`src/rtl/restriction_sweep_ctrl.sv`:
```
// Sweeps a 1-output function over every point of a masked input subspace and
// collects onset count, CRC-16 signature and first onset point per sweep.
//
// state   | meaning
// S_IDLE  | waiting for start; results of last sweep held
// S_RUN   | issuing one enumerated vector per cycle
// S_DRAIN | last vector issued, waiting LAT cycles for its f_i
// S_DONE  | one-cycle done pulse, results final
module restriction_sweep_ctrl #(
    parameter int N_IN = 14,
    parameter int LAT  = 0
) (
    input  logic            clk,
    input  logic            rst_n,
    input  logic            start,
    input  logic            abort,
    input  logic [N_IN-1:0] mask,
    input  logic [N_IN-1:0] fixed_val,
    output logic [N_IN-1:0] vec_o,
    input  logic            f_i,
    output logic            busy,
    output logic            done,
    output logic [N_IN:0]   onset_count,
    output logic [15:0]     signature,
    output logic [N_IN-1:0] first_one,
    output logic            first_one_valid
);

    typedef enum logic [1:0] {S_IDLE, S_RUN, S_DRAIN, S_DONE} state_t;

    localparam logic [N_IN-1:0] ONE = N_IN'(1);

    state_t          state;
    logic [N_IN-1:0] mask_l;
    logic [N_IN-1:0] fixed_l;
    logic [N_IN-1:0] cnt;
    logic [N_IN-1:0] cnt_next;
    logic [2:0]      drain_cnt;
    logic            flush;
    logic            al_valid;
    logic [N_IN-1:0] al_vec;
    logic            fb;

    // Forcing masked bits to 1 makes the carry ripple straight through them.
    assign cnt_next = ((cnt | mask_l) + ONE) & ~mask_l;
    assign flush    = abort && (state == S_RUN || state == S_DRAIN);
    assign fb       = signature[15] ^ f_i;

    generate
        if (LAT == 0) begin : g_nolat
            assign al_valid = (state == S_RUN);
            assign al_vec   = vec_o;
        end else begin : g_lat
            logic [LAT-1:0]  pv;
            logic [N_IN-1:0] pvec [LAT];

            always_ff @(posedge clk or negedge rst_n) begin
                if (!rst_n) begin
                    pv <= '0;
                    for (int i = 0; i < LAT; i++) pvec[i] <= '0;
                end else if (flush) begin
                    pv <= '0;
                end else begin
                    pv[0]   <= (state == S_RUN);
                    pvec[0] <= vec_o;
                    for (int i = 1; i < LAT; i++) begin
                        pv[i]   <= pv[i-1];
                        pvec[i] <= pvec[i-1];
                    end
                end
            end

            assign al_valid = pv[LAT-1];
            assign al_vec   = pvec[LAT-1];
        end
    endgenerate

    always_ff @(posedge clk or negedge rst_n) begin
        if (!rst_n) begin
            state           <= S_IDLE;
            mask_l          <= '0;
            fixed_l         <= '0;
            cnt             <= '0;
            drain_cnt       <= '0;
            vec_o           <= '0;
            busy            <= 1'b0;
            done            <= 1'b0;
            onset_count     <= '0;
            signature       <= 16'hFFFF;
            first_one       <= '0;
            first_one_valid <= 1'b0;
        end else begin
            done <= 1'b0;
            case (state)
                S_IDLE: begin
                    if (start && !abort) begin
                        state           <= S_RUN;
                        busy            <= 1'b1;
                        mask_l          <= mask;
                        fixed_l         <= fixed_val;
                        cnt             <= '0;
                        vec_o           <= fixed_val & mask;
                        onset_count     <= '0;
                        signature       <= 16'hFFFF;
                        first_one       <= '0;
                        first_one_valid <= 1'b0;
                    end
                end
                S_RUN: begin
                    if (abort) begin
                        state <= S_IDLE;
                        busy  <= 1'b0;
                    end else if (cnt_next == '0) begin
                        if (LAT > 0) begin
                            state     <= S_DRAIN;
                            drain_cnt <= 3'(LAT - 1);
                        end else begin
                            state <= S_DONE;
                            busy  <= 1'b0;
                            done  <= 1'b1;
                        end
                    end else begin
                        cnt   <= cnt_next;
                        vec_o <= cnt_next | (fixed_l & mask_l);
                    end
                end
                S_DRAIN: begin
                    if (abort) begin
                        state <= S_IDLE;
                        busy  <= 1'b0;
                    end else if (drain_cnt == 3'd0) begin
                        state <= S_DONE;
                        busy  <= 1'b0;
                        done  <= 1'b1;
                    end else begin
                        drain_cnt <= drain_cnt - 3'd1;
                    end
                end
                S_DONE: begin
                    state <= S_IDLE;
                end
                default: begin
                    state <= S_IDLE;
                    busy  <= 1'b0;
                end
            endcase

            if (al_valid && !flush) begin
                onset_count <= onset_count + {{N_IN{1'b0}}, f_i};
                signature   <= {signature[14:0], 1'b0} ^ (fb ? 16'h1021 : 16'h0000);
                if (f_i && !first_one_valid) begin
                    first_one       <= al_vec;
                    first_one_valid <= 1'b1;
                end
            end
        end
    end

endmodule

```
`config.mk`:
```
export PLATFORM = asap7
export DESIGN_NAME = restriction_sweep_ctrl
export DESIGN_NICKNAME = d
export VERILOG_FILES = /design/src/rtl/restriction_sweep_ctrl.sv
export SDC_FILE = /design/constraint.sdc
export NUM_CORES = 1
export LEC_CHECK = 0
export BUFFER_PORTS_ARGS = -buffer_cell BUFx2_ASAP7_75t_R
export CORE_MARGIN = 1.5
export CORE_UTILIZATION = 50
export CORNER = WC
export CTS_BUF_LIST = BUFx8_ASAP7_75t_R
export CTS_CLUSTER_DIAMETER = 10
export DETAILED_ROUTE_END_ITERATION = 16
export PLACE_DENSITY = 0.75
export RECOVER_POWER = 25
export REMOVE_ABC_BUFFERS = 1
export SETUP_SLACK_MARGIN = 50.0
export SLEW_MARGIN = 20
export SYNTH_ARGS = -nofsm -noshare
export SYNTH_HDL_FRONTEND = slang
export SYNTH_SLANG_ARGS = --single-unit
```
`constraint.sdc`:
```
# times in ps, capacitances in fF
create_clock -name clk -period 550 [get_ports clk]
set_input_delay 82.5 -clock clk [delete_from_list [all_inputs] [get_ports clk]]
set_output_delay 82.5 -clock clk [all_outputs]
set_load 10 [all_outputs]
```
## After elaboration in Yosys (flattened, before gate mapping)

Index checks and enable logic that the tools add are counted.

- Bits in registers: 109
- Bits of input ports: 33
- Output and inout port bits: 62
- Logic and storage cells: 94

- Add/subtract/negate cells: 3
- Equal/unequal tests: 8
- Multiplexer cells: 40
- Bitwise gates (word level): 10
- Reductions and logical operators: 21

Operator list:

| kind | count |
|---|---|
| $mux W14 | 10 |
| $pmux W14 S2 | 2 |
| $mux W16 | 3 |
| $mux W15 | 3 |
| $and A14 B14 Y14 | 3 |
| $or A14 B14 Y14 | 2 |
| $xor A16 B13 Y16 | 1 |
| $add A15 B1 Y15 | 1 |
| $add A14 B1 Y14 const B | 1 |
| $logic_not A14 Y1 | 1 |
| $not A14 Y14 | 1 |
| $mux W1 | 13 |
| $mux W13 | 1 |
| $mux W2 | 5 |
| $pmux W2 S4 | 1 |
| $reduce_and A4 Y1 | 2 |
| $ne A2 B2 Y1 const B | 3 |
| $ne A3 B2 Y1 const B | 2 |
| $reduce_and A3 Y1 | 2 |
| $reduce_bool A2 Y1 | 3 |
| $eq A2 B2 Y1 const B | 2 |
| $logic_and A1 B1 Y1 | 4 |
| $reduce_and A2 Y1 | 2 |
| $logic_not A1 Y1 | 3 |
| 10 further kinds | 11 |

## Longest topological paths before layout

Gate-level depths: netlist (run 1).

- Depth in word-level cells: 7
- Gate-level depth with buffers: 9
- Mapped depth without buffers: 6

## Least setup slack after synthesis (run 1)

Ideal clock, no wire load.

- Path kind: register to register
- Start point: reg onset_count[3]
- End point: reg onset_count[14]
- Library setup time: 38.5 ps
- Arrival: 501.2 ps
- Data required time: 511.5 ps
- Path slack: 10.4 ps
- Cell stages (with the launch flop): 8
- Path buffers: 1
- Period minus slack after synthesis: 539.6 ps
- Cells stage by stage: DFFASRHQNx1 > OR2x2 > OR5x1 > OR5x1 > BUFx6f > OR5x1 > OR3x1 > OAI21x1

- Word-level cells in the longest chain between the ends: 2

Ends and longest elaborated chain:

| item | line | RTL |
|---|---|---|
| from (decl) | 23 | `output logic [N_IN:0] onset_count,` |
| from (signal assigned) | 149 | `onset_count <= onset_count + {{N_IN{1'b0}}, f_i};` |
| $add A15 B1 Y15 | 149 |  |
| $mux W15 | 148 | `if (al_valid && !flush) begin` |

No other way between the ends.
A chain may end at the register's enable or synchronous reset.

## Final worst setup path (run 1)

- Start point: reg onset_count[1]
- End point: reg onset_count[14]

The elaborated chain is that of the path after synthesis.

==> results by group, run 1 <==
Drt
  – Pre-Repair DR Iteration Count: 4
  – Vias per cell: approximately 6.9
  – Initial DRC Count: approximately 170
  – WL M2: slightly above 600 um
  – M4 wire length: roughly 160 um
  – Routed wl M3: approximately 850 um
  – Post-DRT Antenna Nets: 0
  – Post-Route WL: around 1.7 mm
  – Routed len/inst: 1.94 um
  – Via count: about 6000
  – DRC viols: 0

Floorplan
  – Die H: about 16 um
  – Site Rows: 47
  – Die area: between 200 and 300 um^2
  – Core Footprint: ~160 um^2
  – Starting density of the core: 0.508
  – Die W: approximately 16 um
  – I/O pins: 95

Clock tree
  – CTS tree: done
  – Worst skew pair latency: 81 ps
  – CTS buffer count: 9
  – Clock Path Buffers: 2
  – Clock Tree Root: BUFx8
  – H-tree depth: 3
  – # clock sinks: approximately 110
  – Clk pin slew, worst setup/hold paths: between 20 and 30 ps
  – Hold buffers post-CTS: 0

GRT
  – M2 GRT Util: 0.187
  – Largest net degree at the start of global routing: 71
  – M3 Use GR: 0.167
  – M4 Use GR: 0.0203
  – Grt total ovfl: 0
  – Most used routing layer in global routing: M2
  – Wire length of the first global-routing pass: 2.69 mm
  – Vias in the first global route: 5469
  – Global-route usage over all layers: 0.0828

Yosys
  – Cells after Synth: 562
  – Count of synthesis-stage warnings from yosys: 1
  – Syn_area_per_cell: around 0.15 um^2
  – Compound-Gate Fraction of Synth Area: 0.205
  – Largest family of logic cells by synthesized area: compound AO/OA/AOI/OAI gates
  – Mapped cell area: roughly 83 um^2
  – Simple-gate share of the synthesized area: 0.196
  – Share of flip-flops with an asynchronous set or reset: 1.00
  – Adder-cell area share of the yosys netlist: 0
  – Main synth FF type: DFFASRHQNx1
  – Xor and xnor area share after synthesis: 0.0253
  – Post-synthesis sequential area ratio: 0.501
  – #FFs+latches synth: approximately 110
  – Unique masters post-synth: 35

Final layout
  – Design Area, Final: approximately 100 um^2
  – Most common cell after layout, fill and taps aside: BUFx2
  – Area delta synth->final: 21.3%
  – NumNets Final: about 800
  – Fin util: 0.617
  – Most frequent cells in the layout: BUFx2, DFFASRHQNx1, TIEHIx1, INVx1, AO21x1
  – # diodes: 0
  – Share of layout cells above drive strength 1: 0.302
  – Filler cells: around 830

STA
  – Final Setup Violations: 0
  – Clock Skew: around 5.3 ps
  – Final hold violations: 0
  – Max Slew Vio Count: a little over 70
  – Rel. slew slack: -0.659
  – RSZ-0062 raised after global routing: yes
  – F_max: about 2 GHz
  – Worst-Margin Slew: 531 ps
  – Final min period: between 500 and 600 ps
  – Fin crit share: 0.915

Placement
  – Hpwl dp: 1.24 mm
  – Routability congestion estimate: between 0.5 and 0.6
  – Placed instance area: around 96 um^2
  – Port bufs: 94

Status
  – Violated checks: max-slew violations
  – Outcome: finished, violations left

Run
  – Maxcap violations: 0

Critical path
  – Startpoint class of the critical path: flop
  – Critical Path Fanout Max: 5
  – Worst Path Class, Setup: reg2reg
  – CP arrival: ~550 ps
  – R2R setup slack: 47 ps
  – Setup crit end kind: flop
  – CP required: 599 ps

Pwr
  – Power per Cell Area: between 7000 and 8000 nW/um^2
  – Maximum VDD drop: between 0.002 and 0.0025 V
  – LEAKAGE: 950 nW

Hold path
  – Worst min path class: in2reg
-- power by group --
group | switching (mW) | total (mW) | leakage (nW) | internal [mW]
Combinational | 0.222 | 0.361 | 651 | 0.138
Sequential | 0.0485 | 0.286 | 257 | 0.237
Clock | 0.0658 | 0.119 | 42.6 | 0.0535
Total | 0.336 | 0.766 | 950 | 0.429
-- cell families (layout without fill, tap and decap cells) --
family / count (synthesis) / after routing
xor+xnor: 13 / 13
flops: 109 / 109
compound gates: 152 / 152
other cells: 1 / 109
simple gates: 177 / 177
buf+inv: 110 / 225
-- state kept, by name (all words and copies together), names as in the netlist, 2 cells and up --
name         flops
signature       16
onset_count     15
cnt             14
first_one       14
fixed_l         14
mask_l          14
vec_o           14
drain_cnt        3
state            2
-- what timing repair did --
item / in CTS / in global routing
pin swaps: 2 / 7
resized for setup: 4 / 4
setup buffers: 3 / 7
setup endpoints to repair: 18 / 26
-- final cells by class --
type | count | area, um^2 | share of cell area
Timing Repair Buffer | 134 | 10.5 | 0.105
Clock buffer | 10 | 1.75 | 0.0175
Tie cell | 109 | 4.77 | 0.0476
Clock inverter | 6 | 0.569 | 0.00568
Sequential cell | 109 | 41.3 | 0.413
Tap cell | 94 | 2.74 | 0.0274
Multi-Input combinational cell | 342 | 35.2 | 0.351
Inverter | 75 | 3.28 | 0.0328
-- critical path, cell delays in order (launching register included) --
cell and delay [ps]:
DFFASRHQNx1 99, OR2x2 47, OR5x1 84, OR5x1 92, OR5x1 84, OR3x1 52
OAI21x1 14
-- per-stage QoR --
stage / instances / setup WS, ps / total power, mW / TNS (ps) / hold slack (ps)
final: 879 / 46.6 / 0.766 / 0 / 30.9
after global routing: 879 / 35.2 / 0.791 / 0 / 26.3
after CTS: 870 / 52.7 / 0.764 / 0 / 28.1
after detailed placement: 851 / 28.2 / 0.645 / 0 / 85.3
after global placement: 851 / 36.0 / 0.640 / 0 / 82.1
after floorplan: 635 / -511 / 0.572 / -25494 / 39.7
-- final timing paths --
kind                                    to  cells after the start            start
setup reg to reg           onset_count[14]                      6   onset_count[1]
hold reg to reg            onset_count[14]                      1  onset_count[14]
max in group asynchronous             busy                      2            rst_n
min in group asynchronous         vec_o[6]                      1            rst_n
hold / removal                 fixed_l[10]                      2    fixed_val[10]
setup / recovery           onset_count[14]                      6   onset_count[1]
-- cells in the mapped netlist, types with 3 or more instances --
cell type    number  area share
AND2x2           12       0.013
OA21x2           23       0.028
AO32x1            4      0.0057
AND4x1            5      0.0062
OAI21x1          25       0.035
AOI21x1          12       0.017
XOR2x2            8       0.016
AND3x1           28       0.030
INVx1            75       0.040
OR5x1             3      0.0042
OR4x1             7      0.0087
BUFx2            29       0.026
AO221x1           4      0.0071
BUFx3             4      0.0042
OA31x2            4       0.011
AO21x1           57       0.060
OR3x1            30       0.032
OR2x2             9      0.0095
XNOR2x2           5      0.0097
DFFASRHQNx1     109        0.50
NOR2x1           41       0.043
OA22x2           16       0.028
NAND2x1          33       0.035
AO22x1            3      0.0048
-- routing by layer --
metal,part of all wire,vias to the layer above
M4,0.093,73
M5,0.044,0
M2,0.36,3317
M1,-,2209
M6,0,0
M3,0.50,433
M7,0,-
Power figures use the tool's default switching activity.
==> run 2: changes to the inputs <==
--- a/config.mk
+++ b/config.mk
@@ -9,7 +9,6 @@
 export CORE_MARGIN = 1.5
 export CORE_UTILIZATION = 50
 export CORNER = WC
-export CTS_BUF_LIST = BUFx8_ASAP7_75t_R
 export CTS_CLUSTER_DIAMETER = 10
 export DETAILED_ROUTE_END_ITERATION = 16
 export PLACE_DENSITY = 0.75
==> run 2 against run 1 <==
  * The run still ends with max-slew violations unresolved
  * Die area unchanged
  * Global-route usage is the same
  * Cell count increased by 1.0%
  * Sequential share of layout area is 0.060 points lower
  * Clock-buffer cell count is 1 higher
  * Sequential power barely moved
  * Utilization up 0.090 points
  * Cell area grew 0.15%
  * Clock skew is 3.2 ps higher
  * Critical path type unchanged
  * Power is 2.1% lower
  * Via count down 0.40%
==> results by group, run 2 (same netlist as run 1, synthesis figures left out) <==
Drt
  – DRC viols: 0 (unchanged)
  – Initial DRC Count: 170 (+1.2%)
  – Routed len/inst: 1.92 um (-1.0%)
  – Post-Route WL: 1.70 mm (unchanged)
  – Pre-Repair DR Iteration Count: 4 (unchanged)
  – Post-DRT Antenna Nets: 0 (unchanged)
  – Via count: 6008 (-0.40%)
  – Vias per cell: 6.77 (-1.4%)

Clock tree
  – Clock Tree Root: BUFx4
  – CTS buffer count: 9 (unchanged)
  – Clk pin slew, worst setup/hold paths: 48 ps (+18 ps)
  – H-tree depth: 3 (unchanged)
  – Clock Path Buffers: 2 (unchanged)
  – CTS tree: done
  – Worst skew pair latency: 101 ps (+20 ps)
  – # clock sinks: 109 (unchanged)

STA
  – RSZ-0062 raised after global routing: yes
  – Final min period: 499 ps (-4.04 ps)
  – Worst path setup slack after routing: 50.6 ps (+4.04 ps)
  – F_max: 2.00 GHz (+0.81%)
  – Max Slew Vio Count: 71 (unchanged)
  – Final Setup Violations: 0 (unchanged)
  – Fin crit share: 0.908 (-0.00735)
  – Worst-Margin Slew: 534 ps (+2.72 ps)
  – Rel. slew slack: -0.667 (-0.00851)
  – Clock Skew: 8.49 ps (+3.17 ps)
  – Final hold violations: 0 (unchanged)
  – Setup TNS: 0 ps (unchanged)

Final layout
  – Layout Cells excl Fill: 888 (+1.0%)
  – Reg with most FFs: signature
  – Largest registers: signature x16, onset_count x15
  – Most common cell after layout, fill and taps aside: BUFx2
  – Most frequent cells in the layout: BUFx2, DFFASRHQNx1, TIEHIx1, INVx1, AO21x1
  – Share of layout cells above drive strength 1: 0.310 (+0.00791)
  – # diodes: 0 (unchanged)
  – NumNets Final: 822 (+1.1%)
  – Fin util: 0.618 (+0.000898)
  – Max reg flops: 16 (unchanged)
  – Area delta synth->final: 21.5%

Placement
  – Setup WS pre-CTS: 28.2 ps (unchanged)
  – Placed cell count: 851 (unchanged)
  – Port bufs: 94 (unchanged)
  – Hpwl dp: 1.24 mm (unchanged)
  – Routability congestion estimate: 0.557 (unchanged)

GRT
  – Global-route usage over all layers: 0.0828 (unchanged)
  – Grt total ovfl: 0 (unchanged)
  – Largest net degree at the start of global routing: 71 (unchanged)
  – Wire length of the first global-routing pass: 2.70 mm (about the same)
  – Vias in the first global route: 5481 (+0.22%)

Pwr
  – Maximum VDD drop: 0.00192 V (-5.7%)
  – Final Power: 0.750 mW (-2.1%)
  – LEAKAGE: 948 nW (-0.24%)
  – Power per Cell Area: 7480 nW/um^2 (-2.3%)

Critical path
  – Critical Path Fanout Max: 5 (unchanged)
  – R2R Path Start: onset_count[1]
  – Cells on worst reg2reg path: 6 (unchanged)
  – R2R Path End: onset_count[14]
  – Worst Path Class, Setup: reg2reg
  – CP arrival: 570 ps (+17 ps)
  – Worst Setup SP: onset_count[1]
  – Setup crit end kind: flop
  – Startpoint class of the critical path: flop
  – R2R setup slack: 51 ps (+4 ps)
  – CP required: 621 ps (+21 ps)
  – Critical Path Sink: onset_count[14]

Run
  – Maxcap violations: 0 (unchanged)

Floorplan
  – I/O pins: 95 (unchanged)
  – Core Footprint: 162 um^2 (unchanged)
  – Die H: 15.8 um (unchanged)
  – Die area: 251 um^2 (unchanged)
  – Site Rows: 47 (unchanged)
  – Die W: 15.8 um (unchanged)
  – Starting density of the core: 0.508 (unchanged)

Hold path
  – Hold_sp: mask[1]
  – Worst min path class: in2reg

Status
  – Violated checks: max-slew violations
  – Outcome: finished, violations left
==> run 2: cell types whose count changed in the layout (fill, tap and decap cells not counted), sizes merged <==
cell / before / now
BUF: 144 / 154
INV: 81 / 80
==> run 2: final cells by class <==
type                            count  area (um^2)
Timing Repair Buffer              143         11.2
Tie cell                          109         4.77
Clock buffer                       11         1.30
Clock inverter                      5        0.510
Multi-Input combinational cell    342         35.2
Sequential cell                   109         41.3
Tap cell                           94         2.74
Inverter                           75         3.28
Fill cell                         835         62.1
==> run 2: critical path, stage by stage (launching register included) <==
cell         delay (ps)
DFFASRHQNx1         106
OR2x2                48
OR5x1                83
OR5x1                84
OR5x1                81
OR3x1                54
OAI21x1              14
==> run 2: worst min path at each step <==
stage                            to  slack [ps]  cells after the start
floorplan              signature[0]          40                      0
global placement    onset_count[14]          82                      1
detailed placement  onset_count[14]          85                      1
CTS                      fixed_l[9]           1                      2
global route              mask_l[9]        0.09                      2
finish                    mask_l[1]           6                      2
==> run 2: per-stage QoR <==
stage | hold slack, ps | cell area [um^2]
after detailed placement | 85.3 | 96.5
after CTS | 1.49 | 98.6
after global routing | 0.0901 | 100
after global placement | 82.1 | 96.5
after floorplan | 39.7 | 84.5
final | 6.21 | 100
==> run 2: repair_timing <==
item / CTS / global route
pin swaps: 3 / 3
hold buffers: 0 / 8
endpoints found under the hold margin: 0 / 8
setup buffers: 3 / 8
resized for setup: 3 / 5
endpoints found under the setup margin: 21 / 42
==> run 2: where the power goes <==
group / internal (mW) / switching [mW] / total, mW
logic: 0.139 / 0.222 / 0.362
clock network: 0.0388 / 0.0644 / 0.103
registers: 0.236 / 0.0486 / 0.285
total: 0.414 / 0.335 / 0.750
==> run 2: per-layer routing <==
metal | vias to the layer above | routed length, um | track usage
M1 | 2227 | - | -
M2 | 3307 | 627 | 0.189
M3 | 406 | 850 | 0.167
M4 | 68 | 152 | 0.0198
M5 | 0 | 72 | 0.0296
M6 | 0 | 0 | 0
M7 | - | 0 | 0
